<file path="config.mk">
export PLATFORM = asap7
export DESIGN_NAME = barrel_shifter_pipelined
export DESIGN_NICKNAME = d
export VERILOG_FILES = /design/src/rtl/barrel_shifter_pipelined_pkg.sv /design/src/rtl/barrel_shifter_stage.sv /design/src/rtl/barrel_shifter_pipelined.sv
export SDC_FILE = /design/constraint.sdc
export NUM_CORES = 1
export LEC_CHECK = 0
export BUFFER_PORTS_ARGS = -buffer_cell BUFx2_ASAP7_75t_R
export CORE_ASPECT_RATIO = 1.25
export CORE_UTILIZATION = 50
export CORNER = BC
export CTS_CLUSTER_SIZE = 14
export DETAILED_ROUTE_END_ITERATION = 7
export PLACE_DENSITY = 0.72
export SLEW_MARGIN = 20
export SYNTH_ARGS = -nofsm -noshare
export SYNTH_HDL_FRONTEND = slang
export SYNTH_HIERARCHICAL = 1
export SYNTH_MINIMUM_KEEP_SIZE = 0
export SYNTH_SLANG_ARGS = --single-unit
</file>
<file path="constraint.sdc">
# times in ps, capacitances in fF
create_clock -name clock -period 430 [get_ports clock]
set_input_delay 43 -clock clock [delete_from_list [all_inputs] [get_ports clock]]
set_output_delay 43 -clock clock [all_outputs]
set_load 5 [all_outputs]
</file>
<file path="src/rtl/barrel_shifter_pipelined_pkg.sv">
// rtl/barrel_shifter_pipelined_pkg.sv - shared mode and direction types for the pipelined barrel shifter
package barrel_shifter_pipelined_pkg;

    typedef enum logic [1:0] {
        ROTATE     = 2'b00,
        LOGICAL    = 2'b01,
        ARITHMETIC = 2'b10,
        RESERVED   = 2'b11
    } shift_mode_t;

    typedef enum logic {
        LEFT  = 1'b0,
        RIGHT = 1'b1
    } shift_direction_t;

endpackage

</file>
<file path="src/rtl/barrel_shifter_stage.sv">
// rtl/barrel_shifter_stage.sv - one conditional shift level with its register slice and handshake
module barrel_shifter_stage
    import barrel_shifter_pipelined_pkg::*;
#(
    parameter int WIDTH = 8,
    parameter int SHIFT = 1
) (
    input  logic                     clock,
    input  logic                     reset,
    input  logic                     in_valid,
    output logic                     in_ready,
    input  logic [WIDTH-1:0]         in_data,
    input  logic [$clog2(WIDTH)-1:0] in_amount,
    input  logic                     in_direction,
    input  logic [1:0]               in_mode,
    output logic                     out_valid,
    input  logic                     out_ready,
    output logic [WIDTH-1:0]         out_data,
    output logic [$clog2(WIDTH)-1:0] out_amount,
    output logic                     out_direction,
    output logic [1:0]               out_mode
);

    // Amount bit consumed by this level: SHIFT is 2^BIT.
    localparam int BIT = $clog2(SHIFT);

    logic                     valid_q;
    logic [WIDTH-1:0]         data_q;
    logic [WIDTH-1:0]         data_d;
    logic [WIDTH-1:0]         shifted;
    logic [$clog2(WIDTH)-1:0] amount_q;
    logic                     direction_q;
    logic [1:0]               mode_q;
    logic                     advance;

    // The slot is free when empty or when the downstream takes its contents this cycle.
    assign advance  = !valid_q || out_ready;
    assign in_ready = advance;

    // Shift by SHIFT in the requested direction/mode; bypass when this amount bit is clear.
    always_comb begin
        shifted = in_data;
        if (in_direction == RIGHT) begin
            case (shift_mode_t'(in_mode))
                LOGICAL:    shifted = in_data >> SHIFT;
                ARITHMETIC: shifted = $signed(in_data) >>> SHIFT;
                default:    shifted = {in_data[SHIFT-1:0], in_data[WIDTH-1:SHIFT]};
            endcase
        end else begin
            case (shift_mode_t'(in_mode))
                LOGICAL, ARITHMETIC: shifted = in_data << SHIFT;
                default:             shifted = {in_data[WIDTH-SHIFT-1:0], in_data[WIDTH-1:WIDTH-SHIFT]};
            endcase
        end
        data_d = in_amount[BIT] ? shifted : in_data;
    end

    // Register slice; payload loads only when a valid transfer moves in.
    always_ff @(posedge clock) begin
        if (reset) begin
            valid_q     <= 1'b0;
            data_q      <= '0;
            amount_q    <= '0;
            direction_q <= 1'b0;
            mode_q      <= 2'b00;
        end else if (advance) begin
            valid_q <= in_valid;
            if (in_valid) begin
                data_q      <= data_d;
                amount_q    <= in_amount;
                direction_q <= in_direction;
                mode_q      <= in_mode;
            end
        end
    end

    assign out_valid     = valid_q;
    assign out_data      = data_q;
    assign out_amount    = amount_q;
    assign out_direction = direction_q;
    assign out_mode      = mode_q;

endmodule

</file>
<file path="src/rtl/barrel_shifter_pipelined.sv">
// rtl/barrel_shifter_pipelined.sv - pipelined rotate/shift unit with valid/ready backpressure
module barrel_shifter_pipelined
    import barrel_shifter_pipelined_pkg::*;
#(
    parameter int  WIDTH      = 8,
    localparam int WIDTH_LOG2 = $clog2(WIDTH)
) (
    input  logic                  clock,
    input  logic                  reset,
    input  logic                  in_valid,
    output logic                  in_ready,
    input  logic [WIDTH-1:0]      in_data,
    input  logic [WIDTH_LOG2-1:0] in_amount,
    input  logic                  in_direction,
    input  logic [1:0]            in_mode,
    output logic                  out_valid,
    input  logic                  out_ready,
    output logic [WIDTH-1:0]      out_data
);

    // Index k feeds stage k; index WIDTH_LOG2 feeds the output register.
    logic                  valid_w     [0:WIDTH_LOG2];
    logic [WIDTH-1:0]      data_w      [0:WIDTH_LOG2];
    logic [WIDTH_LOG2-1:0] amount_w    [0:WIDTH_LOG2];
    logic                  direction_w [0:WIDTH_LOG2];
    logic [1:0]            mode_w      [0:WIDTH_LOG2];

    logic             out_valid_q;
    logic [WIDTH-1:0] out_data_q;
    logic             out_advance;
    logic             unused_tail;

    assign valid_w[0]     = in_valid;
    assign data_w[0]      = in_data;
    assign amount_w[0]    = in_amount;
    assign direction_w[0] = in_direction;
    assign mode_w[0]      = in_mode;

    // Control fields are fully consumed by the last shift level.
    assign unused_tail = ^{amount_w[WIDTH_LOG2], direction_w[WIDTH_LOG2], mode_w[WIDTH_LOG2]};

    assign out_advance = !out_valid_q || out_ready;

    // Levels in LSB-first order; the ready chain is combinational back to the input.
    for (genvar k = 0; k < WIDTH_LOG2; k++) begin : g_stage
        logic stage_in_ready;
        logic stage_out_ready;

        if (k == WIDTH_LOG2 - 1) begin : g_tail
            assign stage_out_ready = out_advance;
        end else begin : g_link
            assign stage_out_ready = g_stage[k+1].stage_in_ready;
        end

        barrel_shifter_stage #(
            .WIDTH(WIDTH),
            .SHIFT(1 << k)
        ) u_stage (
            .clock        (clock),
            .reset        (reset),
            .in_valid     (valid_w[k]),
            .in_ready     (stage_in_ready),
            .in_data      (data_w[k]),
            .in_amount    (amount_w[k]),
            .in_direction (direction_w[k]),
            .in_mode      (mode_w[k]),
            .out_valid    (valid_w[k+1]),
            .out_ready    (stage_out_ready),
            .out_data     (data_w[k+1]),
            .out_amount   (amount_w[k+1]),
            .out_direction(direction_w[k+1]),
            .out_mode     (mode_w[k+1])
        );
    end

    assign in_ready = g_stage[0].stage_in_ready;

    // Output register holds the result steady while the downstream stalls.
    always_ff @(posedge clock) begin
        if (reset) begin
            out_valid_q <= 1'b0;
            out_data_q  <= '0;
        end else if (out_advance) begin
            out_valid_q <= valid_w[WIDTH_LOG2];
            if (valid_w[WIDTH_LOG2]) begin
                out_data_q <= data_w[WIDTH_LOG2];
            end
        end
    end

    assign out_valid = out_valid_q;
    assign out_data  = out_data_q;

endmodule

</file>
=== Word level (Yosys, flattened, before mapping) ===
Index checks and enable logic that the tools add are counted.

* Output and inout port bits: 10
* Bits in writable memories: 0
* Latch bits: 0
* Flip-flop bits (word level): 48
* Logic and storage cells: 47
* Memories: 0
* Input port bits: 18
* Bits in read-only memories: 0

* Divide/modulo/power cells: 0
* Shift-type cells: 0
* Magnitude comparators: 0
* Equal/unequal tests: 6
* $add $sub $neg: 0
* Multipliers: 0
* Multiplexer cells: 12
* Bitwise logic cells: 0
* Reduce and logical (&&, ||, !) cells: 15

{| class="wikitable"
|+ Operators by type and width
! operator !! number
|-
| 8-bit two-way mux || 6
|-
| 8-bit case mux with 2 select lines || 3
|-
| 2-bit AND reduction || 4
|-
| 2-bit by 1-bit == test with 1-bit output (second input constant) || 3
|-
| 2-bit == test (second input constant) || 3
|-
| 2-bit OR reduction || 3
|-
| 1-bit logical NOT || 4
|-
| 1-bit logical OR || 4
|-
| 4-bit two-way mux || 1
|-
| 2-bit two-way mux || 1
|-
| 1-bit two-way mux || 1
|}

=== Depth between registers and ports, before layout ===
Gate-level depths: netlist of run 1.

* Depth in word-level cells: 6
* Mapped depth: 11
* Gate-level depth less buffers: 7

=== Hierarchy ===
The synthesis of run 1 kept the hierarchy.

{| class="wikitable"
|+ By module, submodules not included
! module !! sequential area each (µm²) !! instances !! area each (µm²) !! cells an instance
|-
| barrel_shifter_stage at g_stage[0].u_stage || 4.374 || 1 || 13.472 || 111
|-
| barrel_shifter_stage at g_stage[1].u_stage || 4.374 || 1 || 12.480 || 108
|-
| barrel_shifter_stage at g_stage[2].u_stage || 4.374 || 1 || 11.795 || 99
|-
| barrel_shifter_pipelined || 2.624 || 1 || 5.322 || 41
|}

=== Worst setup path after synthesis of run 1 ===
No wires, ideal clock.

* Path kind: register to register
* Start point: register out_valid (netlist name)
* End point: register g_stage[0].u_stage.data_q[3]
* Clock period less this slack: 222.5 ps
* Buffers on the path: 4
* Arrival: 207.6 ps
* Data required time: 415.1 ps
* Path slack: 207.5 ps
* Library setup time: 14.9 ps
* Cell stages (with the launch flop): 11
* Cells stage by stage: DFFHQNx1 OR2x4 OR2x2 BUFx6f OR2x2 BUFx6f OA21x2 BUFx6f BUFx3 OAI22x1 AND2x4

{| class="wikitable"
|+ RTL lines
! element !! RTL line !! RTL
|-
| end signal, assigned || barrel_shifter_stage.sv:69 || <nowiki>data_q <= data_d;</nowiki>
|-
| end, declared || barrel_shifter_stage.sv:28 || <nowiki>logic [WIDTH-1:0] data_q;</nowiki>
|}

==> results of run 1 <==
[routing by layer]
layer | vias to the layer above | global-route usage, % | wire (microns)
M1 | 1080 | - | -
M2 | 1308 | 9.903 | 198
M3 | 65 | 15.55 | 318
M4 | 13 | 1.811 | 25
M5 | 0 | 2.303 | 16
M6 | 0 | 0 | 0
M7 | - | 0 | 0
[through the flow]
step	worst slack [ps]	utilization (%)	cells	hold slack (ps)	power [mW]
detailed placement	173.5	54.17	399	42.67	0.2426
finish	176.5	54.96	407	18.54	0.3099
global route	172.2	54.96	407	16.04	0.3184
CTS	177.5	54.96	407	18.03	0.3101
global placement	175.0	54.17	399	42.92	0.2421
floorplan	208.2	-	323	37.73	0.2365
[placed cells by master (no fill, tap or decap), types with 10 or more instances in the layout]
master and instances:
NOR2x1 11, INVx1 70, AO21x1 16, OR2x2 12
OA211x2 34, OA21x2 10, DFFHQNx1 45, NAND2x1 29
BUFx2 35, AND2x2 12, OAI21x1 11
[report_power, final]
group          switching [mW]  internal [mW]  total [mW]
logic                  0.0361         0.0306      0.0667
registers             0.00366          0.166       0.170
clock network          0.0489         0.0246      0.0735
[how the worst max path moves through the flow]
stage	start	endpoint
final	out_valid$_SDFFE_PP0P_	in_ready
after global routing	out_valid$_SDFFE_PP0P_	in_ready
after CTS	out_valid$_SDFFE_PP0P_	in_ready
after detailed placement	out_ready	g_stage[0].u_stage/out_data[0]$_SDFFE_PP0P_
after global placement	out_ready	g_stage[0].u_stage/out_data[0]$_SDFFE_PP0P_
after floorplan	out_valid$_SDFFE_PP0P_	g_stage[0].u_stage/out_data[3]$_SDFFE_PP0P_
[cell type report]
| type | instances | area, sq um |
|---|---|---|
| Clock buffer | 8 | 0.5832 |
| Sequential cell | 45 | 13.12 |
| Timing Repair Buffer | 27 | 1.968 |
| Inverter | 71 | 3.120 |
| Fill cell | 404 | 33.10 |
| Tap cell | 70 | 2.041 |
| Multi-Input combinational cell | 186 | 19.55 |
[flip-flops by register name, indices dropped and copies added (netlist names)]
| name | flops |
|---|---|
| g_stage.u_stage/out_mode | 4 |
| g_stage.u_stage/out_valid | 3 |
| out_data | 8 |
| g_stage.u_stage/out_direction | 2 |
| g_stage.u_stage/out_amount | 3 |
| g_stage.u_stage/out_data | 24 |
| out_valid | 1 |
[worst register-to-register path: stages, from the launching register on]
cell	delay (ps)
DFFHQNx1	49
OR2x4	28
OR2x2	21
OR2x2	25
OA21x2	47
OA211x2	52
AO32x1	22
==> run_results.csv, run 1 <==
group,metric,value,unit
worst_setup_path,cp_top_family,"simple AND/OR/NAND/NOR gates",
cells_and_area,area_growth,5.685,%
worst_hold_path,hold_depth,3,
worst_setup_path,cp_data_required_time,387,ps
worst_setup_path,arrival,210,ps
power,p_per_area,7673,nW/um^2
worst_setup_path,ff2ff_path_depth,6,
worst_setup_path,crit_top_cell,"OR2x2",
power,p_leak,25.05,nW
synthesis,synth.avg_cell_area,0.1183,sq um
grt,grt_max_degree,22,
power,irDropWorstVdd,1.649,mV
detailed_routing,wirelength,559,microns
sta,slew_headroom,71.56,%
detailed_routing,drc,0,
worst_setup_path,critPathBufInv,1,
worst_setup_path,cp.depth,5,
worst_hold_path,hold_path_end,"g_stage[0].u_stage/out_valid$_SDFFE_PP0P_",
cells_and_area,nets,354,
place,place_hpwl,453.7,microns
floorplanning,row_count,35,
sta,maxSlewViolCount,0,
cells_and_area,diodes,0,
detailed_routing,avgRoutedWirePerCell,1.373,microns
place,place_area,39.80,sq um
synthesis,netlist_area,38.21,sq um
synthesis,ys.warnings.count,35,
sta,post-route-period-util,58.95,%
detailed_routing,vias,2466,
clock_tree,cts_max_level,2,
floorplanning,die_width,9.819,microns
sta,grt_setup_unrepaired,"false",
worst_setup_path,worst-path-max-fanout,6,
clock_tree,cts.sinks,45,
synthesis,synth_nets,341,
worst_setup_path,cp_slowest_cell,"DFFHQNx1",
place,port_buffers,27,
worst_setup_path,r2r-end,"g_stage[0].u_stage/out_data[0]$_SDFFE_PP0P_",
clock_tree,cts_buffer_depth,2,
sta,clock_skew,4.289,ps
outcome,status,"finished, final reports clean",
grt,grt_pass1_wl,951,microns
worst_setup_path,max_stage_delay,49,ps
grt,grt_overflow,0,
clock_tree,cts_resized,0,
sta,hold_viol_final,0,
place,gp_congestion,0.5429,
clock_tree,tritoncts,"built",
synthesis,synthCells,323,
detailed_routing,viasPerCell,6.059,
floorplanning,io_pins,28,
floorplanning,dieArea,115.6,sq um
detailed_routing,drtAntennaViolNets,0,
worst_setup_path,cp-end-kind,"output port",
clock_tree,numCtsBuffers,5,
sta,setup_viol,0,
worst_setup_path,r2r_setup_slack,185,ps
clock_tree,root_buffer,"BUFx2",
sta,fmax,3.945,GHz
clock_tree,clk_latency,41,ps
worst_setup_path,reg2reg_from,"out_valid$_SDFFE_PP0P_",
clock_tree,hold_buffers,0,
grt,grt_pass1_vias,2421,
worst_setup_path,startpoint_type,"flop",
grt,grt.total_usage,6.179,%
worst_hold_path,worstHoldStart,"in_valid",
detailed_routing,dr.pass1.iters,2,
floorplanning,die_h,11.77,microns
detailed_routing,drt-initial-drc-count,44,
sta,worst_pin_slew,91.01,ps
worst_setup_path,critPathKind,"reg2out",
cells_and_area,drive_above_1_share,34.12,%
worst_setup_path,path_cells,"OR2x4, OR2x2, OR2x2, OR2x2, BUFx2",
worst_hold_path,hold_class,"in2reg",
clock_tree,postCtsSetupRepairBufs,0,
flow_run,max_cap_violations,0,
clock_tree,clk_pin_slew,30,ps
floorplanning,core_area,73.48,sq um
sta,period_minus_slack,253.5,ps
sta,fin_setup_tns,0,ps
floorplanning,initial_core_util,52.00,%
cells_and_area,fin_area,40.39,sq um
Note: power is estimated with default switching activity, not from simulation.
==> inputs of run 2 (changes only) <==
Clock period 430 ps to 250 ps, I/O delays scaled along.
==> run 2 against run 1 <==
Total power grew 84%. First-iteration DRC count increased by 4.5%. Combinational power rose by 74%. Worst hold slack worse by 11 ps. Largest cell class unchanged. Core utilization is 0.63 points higher. Register-to-register slack worse by 160 ps.
==> run_results.csv, run 2 (synthesized netlist as in run 1, its figures left out) <==
group,metric,value,unit
clock_tree,cts.sinks,45,
worst_setup_path,cp-end-kind,"output port",
floorplanning,initial_core_util,52.00,%
cells_and_area,nets,356,
worst_setup_path,arrival,209,ps
outcome,status,"finished, final reports clean",
detailed_routing,viasPerCell,6.066,
cells_and_area,largest_reg_flops,24,
power,clkPwrFrac,28.3,%
worst_setup_path,critPathKind,"reg2out",
grt,grt.total_usage,6.300,%
power,p_int,412.3,uW
flow_run,max_cap_violations,0,
grt,grt_pass1_wl,965,microns
sta,slew_headroom,71.79,%
sta,clock_skew,3.829,ps
clock_tree,clk_latency,41,ps
detailed_routing,drc,0,
cells_and_area,post-route-util,55.60,%
worst_setup_path,cp_slowest_cell,"DFFHQNx1",
worst_setup_path,max_stage_delay,48,ps
place,gp_congestion,0.5487,
worst_hold_path,hold_class,"in2reg",
grt,grt_overflow,0,
cells_and_area,area_growth,6.906,%
floorplanning,dieArea,115.6,sq um
power,p_sw,156.5,uW
detailed_routing,wirelength,574,microns
power,p_per_area,13920,nW/um^2
worst_setup_path,crit_top_cell,"OR2x2",
cells_and_area,diodes,0,
grt,grt_pass1_vias,2391,
power,p_leak,25.50,nW
clock_tree,postCtsSetupRepairBufs,0,
floorplanning,die_width,9.819,microns
place,port_buffers,27,
power,irDropWorstVdd,3.525,mV
clock_tree,tritoncts,"built",
sta,period_minus_slack,234.1,ps
worst_setup_path,startpoint_type,"flop",
place,place_hpwl,465.8,microns
detailed_routing,drtAntennaViolNets,0,
detailed_routing,vias,2481,
sta,setup_viol,0,
sta,post-route-period-util,93.65,%
worst_setup_path,ff2ff_path_depth,8,
clock_tree,root_buffer,"BUFx2",
floorplanning,row_count,35,
floorplanning,core_area,73.48,sq um
clock_tree,numCtsBuffers,5,
power,seqPwrFrac,51.3,%
sta,maxSlewViolCount,0,
sta,worst_pin_slew,90.27,ps
worst_setup_path,cp_data_required_time,225,ps
detailed_routing,avgRoutedWirePerCell,1.403,microns
clock_tree,cts_buffer_depth,2,
worst_hold_path,hold_depth,2,
cells_and_area,final_cell_mix,"INVx1 (70), DFFHQNx1 (45), OA211x2 (34)",
sta,fmax,4.271,GHz
cells_and_area,drive_above_1_share,34.51,%
floorplanning,io_pins,28,
clock_tree,clk_pin_slew,30,ps
worst_setup_path,worst-path-max-fanout,6,
clock_tree,cts_resized,0,
power,pwr-share-comb,20.4,%
detailed_routing,drt-initial-drc-count,46,
sta,holdWs,7.099,ps
grt,grt_max_degree,20,
place,place_area,39.95,sq um
cells_and_area,final_common_cell,"INVx1",
power,sw_frac_of_total,27.51,%
detailed_routing,dr.pass1.iters,2,
cells_and_area,fin_area,40.85,sq um
sta,grt_setup_unrepaired,"false",
sta,hold_viol_final,0,
clock_tree,cts_max_level,2,
worst_setup_path,path_cells,"OR2x4, OR2x2, OR2x2, OR2x2, BUFx2",
sta,fin_setup_tns,0,ps
floorplanning,die_h,11.77,microns
run 2: cell count changes in the layout (fill, tap and decap cells not counted):
| cell | previous run | this run |
|---|---|---|
| BUFx4f | 0 | 2 |
| BUFx12 | 0 | 1 |
| BUFx6f | 0 | 1 |
| BUFx2 | 35 | 33 |
run 2: path summary, 6_finish.rpt:
kind | startpoint | to | slack [ps]
worst max-delay path | out_valid$_SDFFE_PP0P_ | in_ready | 16
worst min-delay path | reset | g_stage[0].u_stage/out_valid$_SDFFE_PP0P_ | 7
worst max register to register | out_valid$_SDFFE_PP0P_ | g_stage[0].u_stage/out_data[5]$_SDFFE_PP0P_ | 29
worst min register to register | g_stage[2].u_stage/out_data[7]$_SDFFE_PP0P_ | g_stage[2].u_stage/out_data[7]$_SDFFE_PP0P_ | 44
run 2: area by class of cell:
class                      count  area [sq um]
multi-input combinational    186         19.55
sequential                    45         13.12
fill                         412         32.63
clock buffer                   8        0.8311
inverter                      71         3.120
timing repair buffer          29         2.187
tap                           70         2.041
run 2: critical path: cells and delay by family (launching register included):
family | cells | cell delay [ps]
buffers and inverters | 1 | 22
and+or+nand+nor | 4 | 98
DFF | 1 | 48
run 2: metrics by stage:
stage / setup slack [ps] / instances / power [mW]
after floorplan: 28.19 / 323 / 0.4068
after global placement: 32.22 / 400 / 0.4173
after detailed placement: 29.31 / 400 / 0.4183
after CTS: 14.98 / 409 / 0.5703
after global routing: 10.13 / 409 / 0.5835
final: 15.88 / 409 / 0.5688
run 2: timing repair:
item	4_1_cts	5_1_grt
hold buffers	1	0
hold endpoints to repair	1	0
setup endpoints to repair	0	0
run 2: power by group through the flow:
stage | sequential, mW | combinational (mW) | clock, mW
after floorplan | 0.302 | 0.105 | 0
after global placement | 0.302 | 0.115 | 0
after detailed placement | 0.302 | 0.116 | 0
after CTS | 0.292 | 0.116 | 0.162
after global routing | 0.293 | 0.121 | 0.169
final | 0.292 | 0.116 | 0.161
run 2: routing by layer:
metal / track usage [%] / wire length (microns)
M5: 2.194 / 16
M6: 0 / 0
M7: 0 / 0
M2: 9.950 / 198
M4: 1.741 / 24
M3: 16.17 / 335
==> inputs of run 3 (changes only) <==
Settings changed: PLACE_DENSITY 0.72 to 0.75.
==> run 3 against run 2 <==
Via count rose by 0.77%. Setup slack worse by 2.4 ps. Final cell count up 0.24%. Die area unchanged. Total power grew 4.3%. Largest cell class unchanged.
==> run_results.csv, run 3 (synthesized netlist as in run 1, its figures left out) <==
group,metric,value,unit
outcome,status,"finished, final reports clean",
worst_hold_path,hold_class,"in2reg",
sta,clock_skew,4.183,ps
floorplanning,io_pins,28,
sta,hold_viol_final,0,
power,p_per_area,14460,nW/um^2
detailed_routing,drtAntennaViolNets,0,
clock_tree,clk_pin_slew,33,ps
floorplanning,initial_core_util,52.00,%
worst_setup_path,cp.depth,5,
worst_setup_path,reg2reg_from,"out_valid$_SDFFE_PP0P_",
clock_tree,tritoncts,"built",
cells_and_area,fill_cells,416,
floorplanning,dieArea,115.6,sq um
flow_run,max_cap_violations,0,
sta,fin_setup_tns,0,ps
worst_setup_path,arrival,212,ps
sta,maxSlewViolCount,0,
sta,grt_setup_unrepaired,"false",
clock_tree,cts_max_level,2,
worst_setup_path,r2r-end,"g_stage[0].u_stage/out_data[4]$_SDFFE_PP0P_",
cells_and_area,largest_reg_flops,24,
clock_tree,cts_buffer_depth,2,
place,gp_congestion,0.5599,
worst_setup_path,max_stage_delay,49,ps
detailed_routing,wirelength,579,microns
place,place_hpwl,474,microns
worst_setup_path,path_cells,"OR2x4, OR2x2, OR2x2, OR2x2, BUFx2",
worst_hold_path,hold_depth,2,
worst_setup_path,worst-path-max-fanout,6,
cells_and_area,multiInputGateArea,19.55,sq um
clock_tree,root_buffer,"BUFx2",
worst_setup_path,critPathCapture,"in_ready",
sta,fmax,4.228,GHz
grt,grt_pass1_vias,2365,
grt,grt.total_usage,6.511,%
cells_and_area,regArea,13.12,sq um
clock_tree,clk_latency,42,ps
worst_setup_path,startpoint_type,"flop",
cells_and_area,area_growth,7.364,%
floorplanning,core_area,73.48,sq um
grt,grt_pass1_wl,998,microns
worst_setup_path,critPathBufInv,1,
clock_tree,cts_resized,0,
detailed_routing,drc,0,
clock_tree,numCtsBuffers,5,
worst_setup_path,r2r_setup_slack,28,ps
place,port_buffers,27,
detailed_routing,vias,2500,
floorplanning,row_count,35,
sta,slew_headroom,71.76,%
cells_and_area,drive_above_1_share,34.71,%
worst_setup_path,cp_slowest_cell,"DFFHQNx1",
grt,grt_max_degree,20,
floorplanning,die_width,9.819,microns
worst_setup_path,critPathKind,"reg2out",
power,irDropWorstVdd,3.228,mV
sta,period_minus_slack,236.5,ps
detailed_routing,viasPerCell,6.098,
clock_tree,postCtsSetupRepairBufs,0,
sta,setup_viol,0,
cells_and_area,final_common_cell,"INVx1",
place,dp.cells,401,
power,p_leak,25.68,nW
clock_tree,cts.sinks,45,
cells_and_area,nets,357,
sta,worst_pin_slew,90.36,ps
worst_setup_path,cp-end-kind,"output port",
detailed_routing,drt-initial-drc-count,64,
cells_and_area,final_cell_mix,"INVx1 (70), DFFHQNx1 (45), OA211x2 (34)",
cells_and_area,diodes,0,
grt,grt_overflow,0,
cells_and_area,final_cells,410,
detailed_routing,avgRoutedWirePerCell,1.412,microns
worst_setup_path,crit_start,"out_valid$_SDFFE_PP0P_",
worst_setup_path,cp_data_required_time,225,ps
worst_setup_path,cp_top_family,"simple AND/OR/NAND/NOR gates",
floorplanning,die_h,11.77,microns
clock_tree,hold_buffers,1,
worst_setup_path,ff2ff_path_depth,8,
sta,post-route-period-util,94.61,%
worst_setup_path,crit_top_cell,"OR2x2",
detailed_routing,dr.pass1.iters,4,
-- run 3: cell count changes in the layout (fill, tap and decap cells not counted), sizes merged --
cell	change
BUF	-1
INV	+2
-- run 3: through the flow --
step / hold WS, ps / worst slack (ps) / power, mW / utilization, % / instance area (sq um)
5_1_grt: 5.532 / 6.559 / 0.6081 / 55.83 / 41.03
3_3_place_gp: 43.12 / 30.96 / 0.4175 / 54.40 / 39.98
4_1_cts: 5.981 / 12.04 / 0.5952 / 55.83 / 41.03
3_5_place_dp: 42.97 / 29.08 / 0.4184 / 54.40 / 39.98
6_report: 5.527 / 13.48 / 0.5934 / 55.83 / 41.03
2_1_floorplan: 19.73 / 28.19 / 0.4068 / - / 38.21
-- run 3: area by class of cell --
| cell class | count | share of cell area [%] |
|---|---|---|
| Sequential cell | 45 | 31.98 |
| Multi-Input combinational cell | 186 | 47.65 |
| Tap cell | 70 | 4.975 |
| Timing Repair Buffer | 30 | 5.402 |
| Clock inverter | 2 | 0.4264 |
| Inverter | 71 | 7.605 |
| Clock buffer | 6 | 1.955 |
-- run 3: worst min-delay path by stage --
| stage | start | end | slack [ps] |
|---|---|---|---|
| 4_1_cts | out_ready | out_valid$_SDFFE_PP0P_ | 6 |
| 6_report | reset | g_stage[2].u_stage/out_valid$_SDFFE_PP0P_ | 6 |
| 2_1_floorplan | reset | g_stage[0].u_stage/out_valid$_SDFFE_PP0P_ | 20 |
| 5_1_grt | out_ready | out_valid$_SDFFE_PP0P_ | 6 |
| 3_5_place_dp | g_stage[2].u_stage/out_data[4]$_SDFFE_PP0P_ | g_stage[2].u_stage/out_data[4]$_SDFFE_PP0P_ | 43 |
| 3_3_place_gp | g_stage[2].u_stage/out_data[4]$_SDFFE_PP0P_ | g_stage[2].u_stage/out_data[4]$_SDFFE_PP0P_ | 43 |
-- run 3: worst reg2reg max path: cells and delay by family (launching register included) --
family,cells,stage delay [ps]
AND/OR/NAND/NOR,4,82
buffers and inverters,1,27
AO/OA/AOI/OAI,3,56
flip-flops,1,50
-- run 3: metal layers --
layer | GRT usage (%) | wire length, microns
M5 | 2.559 | 19
M4 | 1.602 | 28
M3 | 16.01 | 332
M6 | 0 | 0
M2 | 11.03 | 198
M7 | 0 | 0
-- run 3: power by group --
part / leakage (nW) / internal, mW / total [mW] / switching [mW]
clock network: 0.805 / 0.0868 / 0.185 / 0.0981
registers: 7.33 / 0.286 / 0.292 / 0.00640
logic: 17.5 / 0.0534 / 0.116 / 0.0630
